===== src/rtl/s2_combine.sv =====
// Stage-2 hyperbolic CORDIC recombination: sinh/cosh addition-formula sums behind a 2-deep valid/ready pipeline.
// Build option: define SAT_EN to clamp overflowing sums instead of wrapping.
module s2_combine #(
  parameter int DWIDTH = 16
) (
  input  logic              iClk,
  input  logic              iRst,
  input  logic              iValid,
  output logic              oReady,
  input  logic [DWIDTH-1:0] iSinhAcB,
  input  logic [DWIDTH-1:0] iCoshAsB,
  input  logic [DWIDTH-1:0] iCoshAcB,
  input  logic [DWIDTH-1:0] iSinhAsB,
  input  logic              iScomp,
  output logic              oValid,
  input  logic              iReady,
  output logic [DWIDTH-1:0] oSinh,
  output logic [DWIDTH-1:0] oCosh,
  output logic              oScomp,
  input  logic              iClrOvf,
  output logic              oOvf,
  output logic [1:0]        oCount
);

  // Signed add; returns {overflow, sum}. The sum wraps or clamps depending on SAT_EN.
  function automatic logic [DWIDTH:0] add_chk(input logic [DWIDTH-1:0] a, input logic [DWIDTH-1:0] b);
    logic [DWIDTH-1:0] sum;
    logic              ovf;
    sum = a + b;
    ovf = (a[DWIDTH-1] == b[DWIDTH-1]) && (sum[DWIDTH-1] != a[DWIDTH-1]);
`ifdef SAT_EN
    if (ovf) begin
      sum = a[DWIDTH-1] ? {1'b1, {(DWIDTH-1){1'b0}}} : {1'b0, {(DWIDTH-1){1'b1}}};
    end else begin
      sum = sum;
    end
`endif
    return {ovf, sum};
  endfunction

  logic              s1_valid_q, s1_valid_d;
  logic [DWIDTH-1:0] s1_sac_q, s1_sac_d;
  logic [DWIDTH-1:0] s1_cas_q, s1_cas_d;
  logic [DWIDTH-1:0] s1_cac_q, s1_cac_d;
  logic [DWIDTH-1:0] s1_sas_q, s1_sas_d;
  logic              s1_scomp_q, s1_scomp_d;

  logic              s2_valid_q, s2_valid_d;
  logic [DWIDTH-1:0] sinh_q, sinh_d;
  logic [DWIDTH-1:0] cosh_q, cosh_d;
  logic              scomp_q, scomp_d;
  logic              ovf_q, ovf_d;
  logic [1:0]        count_q, count_d;

  logic              s2_adv_s, s1_adv_s, accept_s, s2_load_s;
  logic [DWIDTH:0]   sinh_res_s, cosh_res_s;

  // Handshake: ready propagates combinationally back from the output stage.
  always_comb begin
    s2_adv_s  = !s2_valid_q || iReady;
    s1_adv_s  = !s1_valid_q || s2_adv_s;
    accept_s  = iValid && s1_adv_s;
    s2_load_s = s1_valid_q && s2_adv_s;
  end

  // Sums are formed from S1 and only matter when S2 loads.
  always_comb begin
    sinh_res_s = add_chk(s1_sac_q, s1_cas_q);
    cosh_res_s = add_chk(s1_cac_q, s1_sas_q);
  end

  // Next-state for both pipeline stages, sticky overflow and occupancy.
  always_comb begin
    s1_valid_d = s1_adv_s ? iValid : s1_valid_q;
    s1_sac_d   = s1_sac_q;
    s1_cas_d   = s1_cas_q;
    s1_cac_d   = s1_cac_q;
    s1_sas_d   = s1_sas_q;
    s1_scomp_d = s1_scomp_q;
    if (accept_s) begin
      s1_sac_d   = iSinhAcB;
      s1_cas_d   = iCoshAsB;
      s1_cac_d   = iCoshAcB;
      s1_sas_d   = iSinhAsB;
      s1_scomp_d = iScomp;
    end else begin
      s1_scomp_d = s1_scomp_q;
    end

    s2_valid_d = s2_adv_s ? s1_valid_q : s2_valid_q;
    sinh_d     = sinh_q;
    cosh_d     = cosh_q;
    scomp_d    = scomp_q;
    if (s2_load_s) begin
      sinh_d  = sinh_res_s[DWIDTH-1:0];
      cosh_d  = cosh_res_s[DWIDTH-1:0];
      scomp_d = s1_scomp_q;
    end else begin
      scomp_d = scomp_q;
    end

    // A new overflow takes priority over a clear in the same cycle.
    if (s2_load_s && (sinh_res_s[DWIDTH] || cosh_res_s[DWIDTH])) begin
      ovf_d = 1'b1;
    end else if (iClrOvf) begin
      ovf_d = 1'b0;
    end else begin
      ovf_d = ovf_q;
    end

    count_d = {1'b0, s1_valid_d} + {1'b0, s2_valid_d};
  end

  // Pipeline state registers.
  always_ff @(posedge iClk or posedge iRst) begin
    if (iRst) begin
      s1_valid_q <= 1'b0;
      s1_sac_q   <= {DWIDTH{1'b0}};
      s1_cas_q   <= {DWIDTH{1'b0}};
      s1_cac_q   <= {DWIDTH{1'b0}};
      s1_sas_q   <= {DWIDTH{1'b0}};
      s1_scomp_q <= 1'b0;
      s2_valid_q <= 1'b0;
      sinh_q     <= {DWIDTH{1'b0}};
      cosh_q     <= {DWIDTH{1'b0}};
      scomp_q    <= 1'b0;
      ovf_q      <= 1'b0;
      count_q    <= 2'd0;
    end else begin
      s1_valid_q <= s1_valid_d;
      s1_sac_q   <= s1_sac_d;
      s1_cas_q   <= s1_cas_d;
      s1_cac_q   <= s1_cac_d;
      s1_sas_q   <= s1_sas_d;
      s1_scomp_q <= s1_scomp_d;
      s2_valid_q <= s2_valid_d;
      sinh_q     <= sinh_d;
      cosh_q     <= cosh_d;
      scomp_q    <= scomp_d;
      ovf_q      <= ovf_d;
      count_q    <= count_d;
    end
  end

  assign oReady = s1_adv_s;
  assign oValid = s2_valid_q;
  assign oSinh  = sinh_q;
  assign oCosh  = cosh_q;
  assign oScomp = scomp_q;
  assign oOvf   = ovf_q;
  assign oCount = count_q;

endmodule


===== config.mk =====
export PLATFORM = asap7
export DESIGN_NAME = s2_combine
export DESIGN_NICKNAME = d
export VERILOG_FILES = /design/src/rtl/s2_combine.sv
export SDC_FILE = /design/constraint.sdc
export NUM_CORES = 1
export LEC_CHECK = 0
export BUFFER_PORTS_ARGS = -buffer_cell BUFx2_ASAP7_75t_R
export CORE_UTILIZATION = 55
export CORNER = WC
export DETAILED_ROUTE_END_ITERATION = 8
export GPL_TIMING_DRIVEN = 0
export PLACE_DENSITY = 0.88
export SYNTH_ARGS = -nofsm -noshare
export SYNTH_HDL_FRONTEND = slang
export SYNTH_SLANG_ARGS = --single-unit

===== constraint.sdc =====
# times in ps, capacitances in fF
create_clock -name iClk -period 660 [get_ports iClk]
set_clock_uncertainty 5 [all_clocks]
set_input_delay 66 -clock iClk [delete_from_list [all_inputs] [get_ports iClk]]
set_output_delay 66 -clock iClk [all_outputs]
set_load 2 [all_outputs]

===== asap7_excerpts/config.mk =====
# From asap7/config.mk (excerpt)
# A value set with ?= is a default, which the design's own settings replace.
export DONT_USE_CELLS          = *x1p*_ASAP7* *xp*_ASAP7*
export DONT_USE_CELLS          += SDF* ICG*
export PLACE_DENSITY ?= 0.60
export MIN_ROUTING_LAYER       ?= M2
export MIN_CLK_ROUTING_LAYER   ?= M4
export MAX_ROUTING_LAYER       ?= M7

===== asap7_excerpts/tech.lef =====
# From asap7/lef/asap7_tech_1x_201209.lef (excerpt)
LAYER M2
  TYPE ROUTING ;
  DIRECTION HORIZONTAL ;
  WIDTH 0.018 ;
  PITCH 0.045 0.036 ;
END M2
LAYER M3
  TYPE ROUTING ;
  DIRECTION VERTICAL ;
  PITCH 0.036 ;
  WIDTH 0.018 ;
END M3
LAYER M4
  TYPE ROUTING ;
  DIRECTION HORIZONTAL ;
  PITCH 0.048 ;
  WIDTH 0.024 ;
END M4
LAYER M5
  TYPE ROUTING ;
  DIRECTION VERTICAL ;
  PITCH 0.048 ;
  WIDTH 0.024 ;
END M5
LAYER M6
  TYPE ROUTING ;
  DIRECTION HORIZONTAL ;
  PITCH 0.064 ;
  WIDTH 0.032 ;
END M6
LAYER M7
  TYPE ROUTING ;
  DIRECTION VERTICAL ;
  PITCH 0.064 ;
  WIDTH 0.032 ;
  TYPE ROUTING ;
  DIRECTION VERTICAL ;
END M7
# From asap7/lef/asap7sc7p5t_28_R_1x_220121a.lef (excerpt)
SITE asap7sc7p5t
  CLASS CORE ;
  SIZE 0.054 BY 0.270 ;
END asap7sc7p5t

===== asap7_excerpts/setRC.tcl =====
# From asap7/setRC.tcl (excerpt)
# kohm/um and fF/um, for estimates until the routed wires are extracted.
set_layer_rc -layer M2 -resistance 4.62311E-02 -capacitance 1.84542E-01
set_layer_rc -layer M3 -resistance 3.63251E-02 -capacitance 1.53955E-01
set_layer_rc -layer M4 -resistance 2.03083E-02 -capacitance 1.89434E-01
set_layer_rc -layer M5 -resistance 1.93005E-02 -capacitance 1.71593E-01
set_layer_rc -layer M6 -resistance 1.18619E-02 -capacitance 1.76146E-01
set_layer_rc -layer M7 -resistance 1.25311E-02 -capacitance 1.47030E-01
set_wire_rc -signal -resistance 3.23151E-02 -capacitance 1.73323E-01
set_wire_rc -clock -resistance 5.13971E-02 -capacitance 1.44549E-01

===== asap7_excerpts/cells.lib =====
/* Excerpt of the cell library that the flow read, with its values unchanged. Cells: for some kinds
   of gate, the type with the most total area after synthesis of run 1. Some cells of the worst
   setup path after layout of run 1 are included. Delay tables are given for some arcs of that path,
   cut to the rows and columns near its slews and loads. Of an arc's conditions, only those that set
   its delay on the path are kept. The other tables are samples, cut to their first index points.
   All files have the units and conditions of the first. Everything else is left out. */
/* asap7/lib/NLDM/asap7sc7p5t_AO_RVT_SS_nldm_211120.lib.gz */
library (asap7sc7p5t_AO_RVT_SS_nldm_211120) {
  delay_model : table_lookup;
  capacitive_load_unit (1,ff);
  leakage_power_unit : "1pW";
  time_unit : "1ps";
  voltage_unit : "1V";
  nom_temperature : 100;
  nom_voltage : 0.63;
  operating_conditions (PVT_0P63V_100C) {
    process : 1;
    temperature : 100;
    voltage : 0.63;
  }
  lu_table_template (delay_template_7x7_x1) {
    variable_1 : input_net_transition;
    variable_2 : total_output_net_capacitance;
  }
  cell (AO211x2_ASAP7_75t_R) {
    area : 0.23328;
    pin (Y) {
      direction : output;
      function : "(A1 * A2) + (B) + (C)";
      max_capacitance : 92.16;
      timing () {
        related_pin : "B";
        timing_sense : positive_unate;
        timing_type : combinational;
        when : "(A1 * !A2 * !C)";
        cell_fall (delay_template_7x7_x1) {
          index_1 ("20, 40, 80");
          index_2 ("1.44, 2.88");
          values ( \
            "39.3848, 44.6761", \
            "43.812, 49.0911", \
            "50.2559, 55.7782" \
          );
        }
      }
    }
    pin (A1) {
      direction : input;
      capacitance : 0.843544;
    }
    pin (A2) {
      direction : input;
      capacitance : 0.793978;
    }
    pin (B) {
      direction : input;
      capacitance : 0.768002;
    }
    pin (C) {
      direction : input;
      capacitance : 0.807729;
    }
  }
  cell (AO21x1_ASAP7_75t_R) {
    area : 0.08748;
    pin (Y) {
      direction : output;
      function : "(A1 * A2) + (B)";
      max_capacitance : 46.08;
      timing () {
        related_pin : "A2";
        timing_sense : positive_unate;
        timing_type : combinational;
        cell_rise (delay_template_7x7_x1) {
          index_1 ("5, 10, 20");
          index_2 ("0.72, 1.44, 2.88");
          values ( \
            "24.4655, 29.6977, 39.3113", \
            "25.9485, 31.1672, 40.7861", \
            "29.2245, 34.4322, 44.0687" \
          );
        }
      }
    }
    pin (A1) {
      direction : input;
      capacitance : 0.514506;
    }
    pin (A2) {
      direction : input;
      capacitance : 0.528252;
    }
    pin (B) {
      direction : input;
      capacitance : 0.529141;
    }
  }
}
/* asap7/lib/NLDM/asap7sc7p5t_OA_RVT_SS_nldm_211120.lib.gz */
library (asap7sc7p5t_OA_RVT_SS_nldm_211120) {
  lu_table_template (delay_template_7x7_x1) {
    variable_1 : input_net_transition;
    variable_2 : total_output_net_capacitance;
  }
  power_lut_template (power_template_7x7_x1) {
    variable_1 : input_transition_time;
    variable_2 : total_output_net_capacitance;
  }
  cell (OA211x2_ASAP7_75t_R) {
    area : 0.11664;
    pin (Y) {
      direction : output;
      function : "(A1 * B * C) + (A2 * B * C)";
      max_capacitance : 92.16;
      timing () {
        related_pin : "B";
        timing_sense : positive_unate;
        timing_type : combinational;
        when : "(A1 * A2 * C)";
        cell_fall (delay_template_7x7_x1) {
          index_1 ("20, 40, 80, 160");
          index_2 ("1.44, 2.88, 5.76");
          values ( \
            "57.5715, 63.7942, 73.5612", \
            "64.5959, 70.8144, 80.6286", \
            "79.7972, 85.8514, 95.6142", \
            "105.545, 112.206, 122.343" \
          );
        }
      }
    }
    pin (A1) {
      direction : input;
      capacitance : 0.452518;
    }
    pin (A2) {
      direction : input;
      capacitance : 0.481403;
    }
    pin (B) {
      direction : input;
      capacitance : 0.364942;
    }
    pin (C) {
      direction : input;
      capacitance : 0.375156;
    }
  }
  cell (OA21x2_ASAP7_75t_R) {
    area : 0.10206;
    leakage_power () {
      value : 2495.68;
    }
    pin (Y) {
      direction : output;
      function : "(A1 * B) + (A2 * B)";
      max_capacitance : 92.16;
      internal_power () {
        related_pin : "B";
        when : "(!A1 * A2)";
        rise_power (power_template_7x7_x1) {
          index_1 ("5, 10, 20");
          index_2 ("1.44, 2.88, 5.76");
          values ( \
            "0.137654, 0.143701, 0.149335", \
            "0.135728, 0.141562, 0.147293", \
            "0.132475, 0.137758, 0.143481" \
          );
        }
      }
    }
    pin (A1) {
      direction : input;
      capacitance : 0.513005;
    }
    pin (A2) {
      direction : input;
      capacitance : 0.542924;
    }
    pin (B) {
      direction : input;
      capacitance : 0.531608;
    }
  }
}
/* asap7/lib/NLDM/asap7sc7p5t_SEQ_RVT_SS_nldm_220123.lib */
library (asap7sc7p5t_SEQ_RVT_SS_nldm_220123) {
  lu_table_template (delay_template_7x7) {
    variable_1 : input_net_transition;
    variable_2 : total_output_net_capacitance;
  }
  power_lut_template (passive_power_template_7x1) {
    variable_1 : input_transition_time;
  }
  cell (DFFASRHQNx1_ASAP7_75t_R) {
    area : 0.37908;
    leakage_power () {
      value : 4004.39;
    }
    pin (QN) {
      direction : output;
      function : "IQN";
      max_capacitance : 46.08;
      timing () {
        related_pin : "CLK";
        timing_sense : non_unate;
        timing_type : rising_edge;
        cell_fall (delay_template_7x7) {
          index_1 ("10, 20, 40, 80");
          index_2 ("1.44, 2.88, 5.76, 11.52");
          values ( \
            "91.5516, 105.75, 126.286, 158.988", \
            "95.2297, 109.433, 129.978, 162.66", \
            "102.134, 116.347, 136.878, 169.595", \
            "113.186, 127.4, 147.952, 180.674" \
          );
        }
      }
    }
    pin (CLK) {
      direction : input;
      capacitance : 0.433982;
      internal_power () {
        when : "(!D * !RESETN * !SETN * !QN)";
        rise_power (passive_power_template_7x1) {
          index_1 ("5, 10");
          values ( \
            "0.212268, 0.210696" \
          );
        }
      }
    }
    pin (D) {
      direction : input;
      capacitance : 0.527811;
    }
    pin (RESETN) {
      direction : input;
      capacitance : 0.704025;
    }
    pin (SETN) {
      direction : input;
      capacitance : 1.02641;
    }
    ff (IQN,IQNN) {
      clear : "!SETN";
      clocked_on : "CLK";
      next_state : "!D";
      preset : "!RESETN";
    }
  }
}
/* asap7/lib/NLDM/asap7sc7p5t_SIMPLE_RVT_SS_nldm_211120.lib.gz */
library (asap7sc7p5t_SIMPLE_RVT_SS_nldm_211120) {
  lu_table_template (delay_template_7x7_x1) {
    variable_1 : input_net_transition;
    variable_2 : total_output_net_capacitance;
  }
  cell (MAJx2_ASAP7_75t_R) {
    area : 0.13122;
    leakage_power () {
      value : 2690.65;
    }
    pin (Y) {
      direction : output;
      function : "(A * B) + (A * C) + (B * C)";
      max_capacitance : 92.16;
      timing () {
        related_pin : "C";
        timing_sense : positive_unate;
        timing_type : combinational;
        when : "(!A * B)";
        cell_fall (delay_template_7x7_x1) {
          index_1 ("10, 20, 40, 80");
          index_2 ("1.44, 2.88");
          values ( \
            "42.5983, 48.054", \
            "45.5792, 51.0205", \
            "50.9122, 56.3438", \
            "59.708, 65.3224" \
          );
        }
      }
    }
    pin (A) {
      direction : input;
      capacitance : 0.55588;
    }
    pin (B) {
      direction : input;
      capacitance : 1.04623;
    }
    pin (C) {
      direction : input;
      capacitance : 0.882621;
    }
  }
  cell (NAND2x1_ASAP7_75t_R) {
    area : 0.08748;
    leakage_power () {
      value : 1019.9;
    }
    pin (Y) {
      direction : output;
      function : "(!A) + (!B)";
      max_capacitance : 46.08;
    }
    pin (A) {
      direction : input;
      capacitance : 0.924899;
    }
    pin (B) {
      direction : input;
      capacitance : 0.924444;
    }
  }
  cell (NOR3x1_ASAP7_75t_R) {
    area : 0.16038;
    pin (Y) {
      direction : output;
      function : "(!A * !B * !C)";
      max_capacitance : 46.08;
      timing () {
        related_pin : "C";
        timing_sense : negative_unate;
        timing_type : combinational;
        cell_rise (delay_template_7x7_x1) {
          index_1 ("10, 20, 40");
          index_2 ("1.44, 2.88, 5.76");
          values ( \
            "23.9833, 33.2645, 51.721", \
            "26.598, 35.8702, 54.3567", \
            "30.6285, 40.1419, 58.655" \
          );
        }
      }
    }
    pin (A) {
      direction : input;
      capacitance : 1.23665;
    }
    pin (B) {
      direction : input;
      capacitance : 1.19875;
    }
    pin (C) {
      direction : input;
      capacitance : 1.15363;
    }
  }
  cell (XNOR2x2_ASAP7_75t_R) {
    area : 0.16038;
    leakage_power () {
      value : 3279.96;
    }
    pin (Y) {
      direction : output;
      function : "(A * B) + (!A * !B)";
      max_capacitance : 92.16;
      timing () {
        related_pin : "B";
        timing_sense : negative_unate;
        timing_type : combinational;
        when : "!A";
        cell_rise (delay_template_7x7_x1) {
          index_1 ("5, 10, 20");
          index_2 ("1.44, 2.88");
          values ( \
            "42.586, 47.8199", \
            "43.8185, 49.056", \
            "46.7809, 52.0103" \
          );
        }
      }
    }
    pin (A) {
      direction : input;
      capacitance : 0.902191;
    }
    pin (B) {
      direction : input;
      capacitance : 0.858791;
    }
  }
}

## The excerpt's cells in the synthesized netlist of run 1

Cells by type:

| cell | count | total area (um^2) |
|---|---|---|
| DFFASRHQNx1 | 103 | 39.045 |
| OA21x2 | 97 | 9.900 |
| NAND2x1 | 90 | 7.873 |
| XNOR2x2 | 36 | 5.774 |
| MAJx2 | 25 | 3.280 |
| AO21x1 | 20 | 1.750 |
| OA211x2 | 7 | 0.816 |
| AO211x2 | 2 | 0.467 |
| NOR3x1 | 1 | 0.160 |
| other types (26) | 190 | 17.627 |
| total | 571 | 86.693 |

## Cell delays on the worst setup path of the routed design of run 1

Loads are pin plus wire capacitance. Wire resistance can move a delay away from a plain table lookup.

| start of the path | value |
|---|---|
| path type | register -> register |
| clock arrival at the launching flip-flop | 96.0 ps |

Arcs:

| cell | arc | edges | wire delay to the input (ps) | input slew (ps) | load (fF) | cell delay (ps) |
|---|---|---|---|---|---|---|
| DFFASRHQNx1 | CLK->QN | rise->fall | 0.0 | 39.4 | 3.93 | 123.3 |
| OA211x2 | B->Y | fall->fall | 0.7 | 72.5 | 2.13 | 79.7 |
| NOR3x1 | C->Y | fall->rise | 0.4 | 28.2 | 1.47 | 28.4 |
| FAx1 | CI->CON | rise->fall | 0.1 | 33.3 | 2.00 | 40.8 |
| MAJx2 | C->Y | fall->fall | 0.1 | 59.7 | 1.96 | 57.2 |
| OA221x2 | B2->Y | fall->fall | 0.2 | 23.8 | 2.67 | 58.6 |
| AO211x2 | B->Y | fall->fall | 0.5 | 28.7 | 1.08 | 40.0 |
| AO31x2 | A2->Y | fall->fall | 0.1 | 14.9 | 1.94 | 32.5 |
| MAJx2 | C->Y | fall->fall | 0.2 | 17.0 | 1.07 | 43.2 |
| MAJx2 | C->Y | fall->fall | 0.1 | 18.8 | 0.96 | 43.4 |
| XNOR2x2 | B->Y | fall->rise | 0.1 | 18.2 | 0.57 | 43.1 |
| AO21x1 | A2->Y | rise->rise | 0.0 | 13.6 | 0.57 | 26.0 |

| at the end point | value |
|---|---|
| data arrival time | 714.9 ps |
| data required time | 725.8 ps |
| slack | 10.9 ps |

==> run_results.csv, run 1 <==
group,metric,value,unit
status,outcome,"complete, no violations",
floorplan,die_x,14.6,um
power_and_ir_drop,p_sw,0.179,mW
sta,layout_setup_ws,10.9,ps
setup_path,crit_type,"register to register",
power_and_ir_drop,leakagePower,989,nW
drt,dr.pass1.iters,4,
setup_path,cp.arrival,715,ps
clock_network,clk_latency,98,ps
drt,viasPerCell,6.51,
global_routing,grt_max_degree,42,
floorplan,fp.dieH,14.6,um
power_and_ir_drop,sw_frac_of_total,33.4,%
setup_path,cp-start-kind,"register",
drt,highest_layer,"M5",
clock_network,cts.sinks,103,
place,place_ws,14.3,ps
sta,hold_ws,6.03,ps
drt,routed-wl-m3,949,um
final_layout,final_cells,959,
drt,num_vias,6244,
flow_run,maxCapViolations,0,
setup_path,r2r_cells,11,
place,place_congestion,0.553,
final_layout,area_growth,25.9,%
drt,wl_m4,204,um
sta,finalSetupViolations,0,
clock_network,cts_resized,0,
logic_synthesis,syn-instance-count,571,
logic_synthesis,syn_avg_cell_area,0.152,um2
worst_hold_path,hold_start,"iValid",
clock_network,clock-root-buffer,"BUFx4",
drt,wirelength_m2,600,um
power_and_ir_drop,p_per_area,4910,nW/um2
setup_path,crit_required,726,ps
floorplan,initial_core_util,55.7,%
clock_network,cts_tree,"done",
clock_network,cts.htree.levels,3,
sta,drv_slew,0,
place,dpl.hpwl,1370,um
global_routing,grt_pass1_wl,2950,um
power_and_ir_drop,pwr-share-seq,38.9,%
drt,ant_nets,0,
final_layout,antennaDiodeCount,0,
clock_network,path_clk_slew,39,ps
global_routing,overflow,0,
final_layout,drive_above_1_share,53.1,%
floorplan,num_rows,46,
sta,tightest_slew,166,ps
clock_network,cts_buffer_depth,2,
global_routing,track_usage,11.0,%
drt,wl,1830,um
sta,clock.fmax,1.54,GHz
power_and_ir_drop,p_clk_share,15.1,%
logic_synthesis,syn-cell-area,86.7,um2
setup_path,regToRegSetupSlack,11,ps
sta,fin_crit,649,ps
drt,drc,0,
place,portBuffers,106,
logic_synthesis,seq_area_frac_synth,45.0,%
drt,wire_per_inst,1.91,um
power_and_ir_drop,power_frac_comb,46.0,%
worst_hold_path,hold_depth,2,
setup_path,cp-end-kind,"register",
sta,rsz0062_at_grt,"true",
drt,drt-initial-drc-count,207,
sta,post-route-period-util,98.3,%
worst_hold_path,hold_class,"input pin to register",
sta,hold_violations,0,
setup_path,regToRegStartpoint,"s1_sac_q[1]",
power_and_ir_drop,ir_worst_vdd,0.00145,V
floorplan,design.core.area,156,um2
clock_network,cts_made_buffers,9,
sta,slew_headroom,48.2,%
global_routing,grt_pass1_vias,6113,
power_and_ir_drop,p_int,0.356,mW
floorplan,io_pins,108,
place,dp_cells,873,
setup_path,cp_max_fo,4,
worst_hold_path,holdPathEnd,"oCount[0]",
setup_path,r2r-end,"oSinh[14]",
logic_synthesis,yosys_register_bits,103,
logic_synthesis,yosysWarnings,1,
logic_synthesis,ys_types,35,
final_layout,nNetsFinal,935,
floorplan,die_area,212,um2
[power groups by stage]
stage / Sequential (mW) / Combinational (mW) / Clock [mW]
after floorplan: 0.209 / 0.194 / 0
after global placement: 0.212 / 0.236 / 0
after detailed placement: 0.212 / 0.240 / 0
after CTS: 0.209 / 0.246 / 0.0814
after global routing: 0.211 / 0.259 / 0.0855
final: 0.208 / 0.247 / 0.0811
[sequential cells by signal, indices dropped and copies added, names as in the netlist]
name        flops
oOvf            1
oValid          1
s1_scomp_q      1
s1_sas_q       16
s1_cac_q       16
s1_cas_q       16
s1_valid_q      1
oCount          2
oSinh          16
oScomp          1
s1_sac_q       16
oCosh          16
[placed cells by master, fill, tap and decap left out, drive strengths merged, types with 21 or more instances in the layout]
cell type and n:
BUF 220, DFFASRHQN 103, TIEHI 103, OA21 97, NAND2 90, INV 49, XNOR2 37, MAJ 25
AND2 21, AO21 21
[how the worst max path moves through the flow]
stage           startpoint         to  cells after the start
6_report       s1_sac_q[1]  oSinh[14]                     11
5_1_grt        s1_sac_q[1]  oSinh[14]                     11
3_5_place_dp   s1_cas_q[1]  oSinh[14]                     11
4_1_cts        s1_cas_q[1]  oSinh[14]                     11
2_1_floorplan  s1_cas_q[1]  oSinh[14]                     11
3_3_place_gp          iRst  oCount[1]                      2
[worst max-delay path, stage by stage, from the launching register on]
cell         delay [ps]
DFFASRHQNx1         123
OA211x2              80
NOR3x1               28
FAx1                 41
MAJx2                57
OA221x2              59
AO211x2              40
AO31x2               33
MAJx2                43
MAJx2                43
XNOR2x2              43
AO21x1               26
[per-layer routing]
layer	vias to the layer above	GRT usage (%)
M7	-	0
M6	0	0
M5	0	3.88
M4	81	2.42
M3	425	23.5
M2	3382	23.6
M1	2356	-
[cells in the mapped netlist (all sizes together)]
cell type    n  area, um2
DFFASRHQN  103       39.0
OA21        97       9.90
NAND2       90       7.87
INV         47       2.06
XNOR2       37       5.95
BUF         28       2.19
MAJ         25       3.28
AND2        21       1.84
AO21        21       1.85
OR2         18       1.57
XOR2        18       2.89
OR3         13       1.14
OA211        7      0.816
OAI21        7      0.816
AND3         6      0.539
NOR2         5      0.437
AO221        4      0.583
OA22         4      0.583
FA           3      0.612
OA222        3      0.525
OR5          3      0.350
AO211        2      0.467
AOI21        2      0.233
OA221        2      0.467
AO22         1      0.146
AO31         1      0.233
NOR3         1      0.160
OR4          1      0.102
TIEHI        1     0.0437
[logic make-up (layout without fill, tap and decap cells)]
| kind of cell | count (synthesis) | in the layout | share of synthesized area, % |
|---|---|---|---|
| AND/OR/NAND/NOR | 158 | 158 | 16.2 |
| flip-flops | 103 | 103 | 45.0 |
| AO/OA/AOI/OAI | 151 | 151 | 19.2 |
| other | 1 | 103 | 0.0505 |
| buffers and inverters | 75 | 269 | 4.89 |
| XOR/XNOR | 55 | 55 | 10.2 |
| adder cells (fa/ha/maj) | 28 | 28 | 4.49 |
[final cells by class]
type	instances	area, um2
tap	92	2.68
fill	714	46.5
tie	103	4.51
timing repair buffer	178	13.5
buffer	28	2.19
multi-input combinational	392	43.4
clock inverter	2	0.146
clock buffer	14	1.62
sequential	103	39.0
inverter	47	2.10
[repair_timing]
action,CTS,global route
endpoints found under the hold margin,97,0
setup buffers,0,3
hold buffers,67,0
endpoints found under the setup margin,0,1
[per-stage QoR]
| step | setup TNS (ps) | area, um2 | util, % | total power [mW] |
|---|---|---|---|---|
| after floorplan | 0 | 91.2 | - | 0.403 |
| after global placement | -2893 | 102 | 65.3 | 0.448 |
| after detailed placement | 0 | 102 | 65.7 | 0.452 |
| after CTS | 0 | 109 | 70.0 | 0.536 |
| after global routing | 0 | 109 | 70.1 | 0.555 |
| final | 0 | 109 | 70.1 | 0.536 |
No activity file was read; power rests on OpenSTA's default activity.
==> run 2: changes to the inputs <==
--- a/config.mk
+++ b/config.mk
@@ -10,7 +10,7 @@
 export CORNER = WC
 export DETAILED_ROUTE_END_ITERATION = 8
 export GPL_TIMING_DRIVEN = 0
-export PLACE_DENSITY = 0.88
+export PLACE_DENSITY = 0.79
 export SYNTH_ARGS = -nofsm -noshare
 export SYNTH_HDL_FRONTEND = slang
 export SYNTH_SLANG_ARGS = --single-unit
==> run_results.csv, run 2 (same netlist as run 1, synthesis figures left out) <==
group,metric,value,unit
status,outcome,"complete, no violations",
final_layout,area_growth,26.3,%
setup_path,path_buf_inv,0,
worst_hold_path,hold_start,"iValid",
final_layout,final_cell_mix,"BUFx2 (203), DFFASRHQNx1 (103), TIEHIx1 (103)",
clock_network,cts_made_buffers,9,
global_routing,track_usage,10.7,%
global_routing,use_m3,22.1,%
drt,dr.pass1.iters,4,
floorplan,design.core.area,156,um2
sta,clock.fmax,1.56,GHz
sta,fin_tns_setup,0,ps
setup_path,cp_max_fo,4,
setup_path,crit_chain,"OA211x2 -> NOR3x1 -> FAx1 -> MAJx2 -> OA221x2 -> AO211x2 -> AO31x2 -> MAJx2 -> MAJx2 -> XNOR2x2 -> AO21x1",
drt,num_vias,6257,
setup_path,r2r_cells,11,
clock_network,path_clk_slew,42,ps
final_layout,utilization,70.4,%
global_routing,grtUsagem4,2.63,%
drt,viasPerCell,6.52,
final_layout,multi_input_area,43.4,um2
floorplan,die_area,212,um2
sta,tightest_slew,166,ps
power_and_ir_drop,sw_frac_of_total,33.3,%
clock_network,cts.sinks,103,
setup_path,cp-end-kind,"register",
power_and_ir_drop,pwr-share-seq,38.8,%
sta,post-route-period-util,97.3,%
setup_path,crit_required,724,ps
drt,ant_nets,0,
setup_path,r2r-end,"oSinh[14]",
final_layout,fin_area,109,um2
drt,wire_per_inst,1.86,um
worst_hold_path,hold_class,"input pin to register",
clock_network,clock-root-buffer,"BUFx4",
global_routing,grt_pass1_wl,2880,um
sta,hold_ws,5.78,ps
clock_network,cts_tree,"done",
clock_network,cts_resized,0,
place,placed_area,103,um2
power_and_ir_drop,p_sw,0.178,mW
setup_path,regToRegSetupSlack,18,ps
sta,fin_crit,642,ps
final_layout,final_common_cell,"BUFx2",
final_layout,drive_above_1_share,53.1,%
setup_path,cp-start-kind,"register",
flow_run,maxCapViolations,0,
drt,drt-initial-drc-count,135,
setup_path,regToRegStartpoint,"s1_cas_q[1]",
power_and_ir_drop,power_frac_comb,46.1,%
place,dp_cells,874,
global_routing,use_m2,23.5,%
sta,rsz0062_at_grt,"false",
power_and_ir_drop,leakagePower,996,nW
sta,hold_violations,0,
sta,finalSetupViolations,0,
floorplan,die_x,14.6,um
place,dpl.hpwl,1360,um
setup_path,cp.arrival,706,ps
drt,drc,0,
global_routing,overflow,0,
sta,slew_headroom,48.0,%
power_and_ir_drop,p_per_area,4900,nW/um2
worst_hold_path,hold_depth,2,
setup_path,crit_family,"compound AO/OA/AOI/OAI gates",
power_and_ir_drop,p_int,0.357,mW
power_and_ir_drop,p_clk_share,15.1,%
setup_path,slowest_stage,"DFFASRHQNx1",
power_and_ir_drop,ir_worst_vdd,0.00148,V
floorplan,num_rows,46,
place,place_congestion,0.554,
sta,drv_slew,0,
drt,wl,1790,um
clock_network,cts.htree.levels,3,
final_layout,register_area,39.0,um2
final_layout,fill_cells,797,
floorplan,fp.dieH,14.6,um
final_layout,antennaDiodeCount,0,
worst_hold_path,holdPathEnd,"oCount[0]",
floorplan,initial_core_util,55.7,%
global_routing,grt_max_degree,31,
final_layout,final_cells,960,
floorplan,io_pins,108,
setup_path,cpPeakStageDelay,120,ps
final_layout,nNetsFinal,937,
global_routing,gr-max-usage-layer,"M2",
place,portBuffers,106,
global_routing,grt_pass1_vias,6052,
clock_network,clk_latency,97,ps
clock_network,cts_buffer_depth,2,
setup_path,path_common_cell,"MAJx2",
setup_path,crit_type,"register to register",
setup_path,crit_path_start,"s1_cas_q[1]",
run 2: cell types whose count changed in the layout (fill, tap and decap cells not counted):
cell and delta:
BUFx3 -1, BUFx8 -1, BUFx10 +1, BUFx16f +1, BUFx2 +1
run 2: layer usage:
layer	routed length [um]	part of all wire, %	up-vias
M5	76	4.2	0
M4	197	11	79
M2	614	34	3403
M1	-	-	2358
M3	901	50	417
M7	0	0	-
M6	0	0	0
run 2: worst max path at each step:
stage                        endpoint  slack (ps)  cells after the start
after global routing        oSinh[14]           5                     11
after global placement    s1_cas_q[9]         -36                      2
after detailed placement    oSinh[14]          11                     11
after CTS                   oSinh[14]           3                     11
final                       oSinh[14]          18                     11
after floorplan             oSinh[14]          36                     11
run 2: metrics by stage:
stage	setup WS [ps]	power, mW
2_1_floorplan	36.5	0.403
3_3_place_gp	-36.0	0.449
3_5_place_dp	10.8	0.453
4_1_cts	3.05	0.537
5_1_grt	4.69	0.556
6_report	17.8	0.536
run 2: final cells by class:
cell class	count	area share [%]
plain buffers	28	2.00
tie cells	103	4.12
flip-flops and latches	103	35.7
multi-input cells	392	39.6
inverters	47	1.92
clock inverters	2	0.133
well taps	92	2.45
clock buffers	13	1.44
repair buffers	180	12.7
run 2: timing repair:
action	CTS	global route
setup endpoints to repair	0	1
setup buffers	0	3
endpoints found under the hold margin	90	2
hold buffers	67	1
run 2: power by group through the flow:
stage          logic, mW  registers [mW]  clock network (mW)
3_3_place_gp       0.236           0.213                   0
3_5_place_dp       0.241           0.212                   0
5_1_grt            0.259           0.210              0.0860
4_1_cts            0.247           0.208              0.0814
6_report           0.247           0.208              0.0807
2_1_floorplan      0.194           0.209                   0
==> run 3: changes to the inputs <==
--- a/config.mk
+++ b/config.mk
@@ -10,7 +10,7 @@
 export CORNER = WC
 export DETAILED_ROUTE_END_ITERATION = 8
 export GPL_TIMING_DRIVEN = 0
-export PLACE_DENSITY = 0.79
+export PLACE_DENSITY = 0.87
 export SYNTH_ARGS = -nofsm -noshare
 export SYNTH_HDL_FRONTEND = slang
 export SYNTH_SLANG_ARGS = --single-unit
==> run_results.csv, run 3 (same netlist as run 1, synthesis figures left out) <==
group,metric,value,unit
setup_path,cp-start-kind,"register",
final_layout,nNetsFinal,938,
clock_network,clk_latency,98,ps
drt,drc,0,
sta,hold_violations,0,
sta,finalSetupViolations,0,
drt,viasPerCell,6.56,
setup_path,crit_type,"register to register",
clock_network,clock-root-buffer,"BUFx4",
clock_network,cts.htree.levels,3,
setup_path,cp_max_fo,4,
clock_network,cts_resized,0,
drt,wl,1820,um
floorplan,design.core.area,156,um2
global_routing,grt_pass1_wl,2930,um
global_routing,overflow,0,
drt,num_vias,6307,
floorplan,die_area,212,um2
clock_network,cts_tree,"done",
status,outcome,"complete, no violations",
power_and_ir_drop,leakagePower,996,nW
final_layout,area_growth,26.4,%
global_routing,grt_max_degree,42,
final_layout,fill_cells,738,
final_layout,drive_above_1_share,53.2,%
sta,slew_headroom,46.6,%
global_routing,track_usage,10.8,%
place,place_congestion,0.556,
power_and_ir_drop,p_per_area,4960,nW/um2
floorplan,fp.dieH,14.6,um
sta,drv_slew,0,
setup_path,crit_required,725,ps
floorplan,initial_core_util,55.7,%
global_routing,grt_pass1_vias,6154,
clock_network,cts.sinks,103,
drt,wire_per_inst,1.89,um
clock_network,path_clk_slew,43,ps
setup_path,cp-end-kind,"register",
final_layout,final_cell_mix,"BUFx2 (205), DFFASRHQNx1 (103), TIEHIx1 (103)",
sta,layout_setup_ws,11.8,ps
clock_network,cts_buffer_depth,2,
clock_network,cts_made_buffers,9,
flow_run,maxCapViolations,0,
final_layout,register_area,39.0,um2
drt,ant_nets,0,
place,dpl.hpwl,1350,um
power_and_ir_drop,ir_worst_vdd,0.00154,V
floorplan,die_x,14.6,um
final_layout,final_common_cell,"BUFx2",
final_layout,antennaDiodeCount,0,
floorplan,io_pins,108,
sta,clock.fmax,1.54,GHz
floorplan,num_rows,46,
sta,hold_ws,16.7,ps
place,portBuffers,106,
final_layout,multi_input_area,43.4,um2
sta,fin_crit,648,ps
power_and_ir_drop,finalPower,0.544,mW
sta,rsz0062_at_grt,"false",
drt,dr.pass1.iters,4,
sta,tightest_slew,171,ps
worst_hold_path,hold_class,"input pin to register",
drt,drt-initial-drc-count,100,
place,place_ws,12.2,ps
sta,post-route-period-util,98.2,%
setup_path,cp.arrival,714,ps
[run 3: final cells by class]
cell class              count  share of cell area, %
multi-input cells         392                   39.6
clock buffers              15                   1.76
inverters                  47                   1.92
well taps                  92                   2.45
tie cells                 103                   4.11
repair buffers            181                   12.5
flip-flops and latches    103                   35.6
plain buffers              28                   2.00
clock inverters             1                 0.0665
[run 3: through the flow]
stage / TNS [ps] / std cells / util, % / area, um2
3_5_place_dp: 0 / 873 / 65.7 / 102
4_1_cts: 0 / 956 / 70.1 / 109
2_1_floorplan: 0 / 673 / - / 91.2
5_1_grt: 0 / 962 / 70.4 / 110
6_report: 0 / 962 / 70.4 / 110
3_3_place_gp: -3830 / 871 / 65.3 / 102
[run 3: report_power, final]
group	total, mW	switching [mW]	internal (mW)
Sequential	0.208	0.0293	0.179
Clock	0.0884	0.0456	0.0427
Combinational	0.247	0.104	0.142
[run 3: final timing paths]
| path | slack (ps) | cells past startpoint | endpoint | from |
|---|---|---|---|---|
| setup / recovery | 12 | 11 | oSinh[14] | s1_cas_q[1] |
| hold reg to reg | 98 | 2 | oSinh[8] | oSinh[8] |
| min in group asynchronous | 28 | 4 | oCosh[14] | iRst |
| max in group asynchronous | 450 | 6 | s1_cas_q[0] | iRst |
| setup reg to reg | 12 | 11 | oSinh[14] | s1_cas_q[1] |
| hold / removal | 17 | 3 | s1_sac_q[7] | iSinhAcB[7] |
[run 3: per-layer routing]
metal	GRT usage (%)	vias to the layer above	share of wire (%)	wire length (um)
M7	0	-	0	0
M6	0	0	0	0
M5	3.66	0	3.8	70
M4	2.46	76	11	204
M3	23.6	454	53	962
M2	22.8	3416	32	584
M1	-	2361	-	-
[run 3: timing repair]
item / in CTS / in global routing
setup endpoints to repair: 0 / 1
setup buffers: 0 / 3
endpoints found under the hold margin: 89 / 6
hold buffers: 67 / 3
[run 3: critical path: stages, from the launching register on]
cell and delay (ps):
DFFASRHQNx1 122, OA211x2 77, NOR3x1 29, FAx1 42, MAJx2 58, OA221x2 59, AO211x2 40, AO31x2 33
MAJx2 44, MAJx2 43, XNOR2x2 43, AO21x1 26
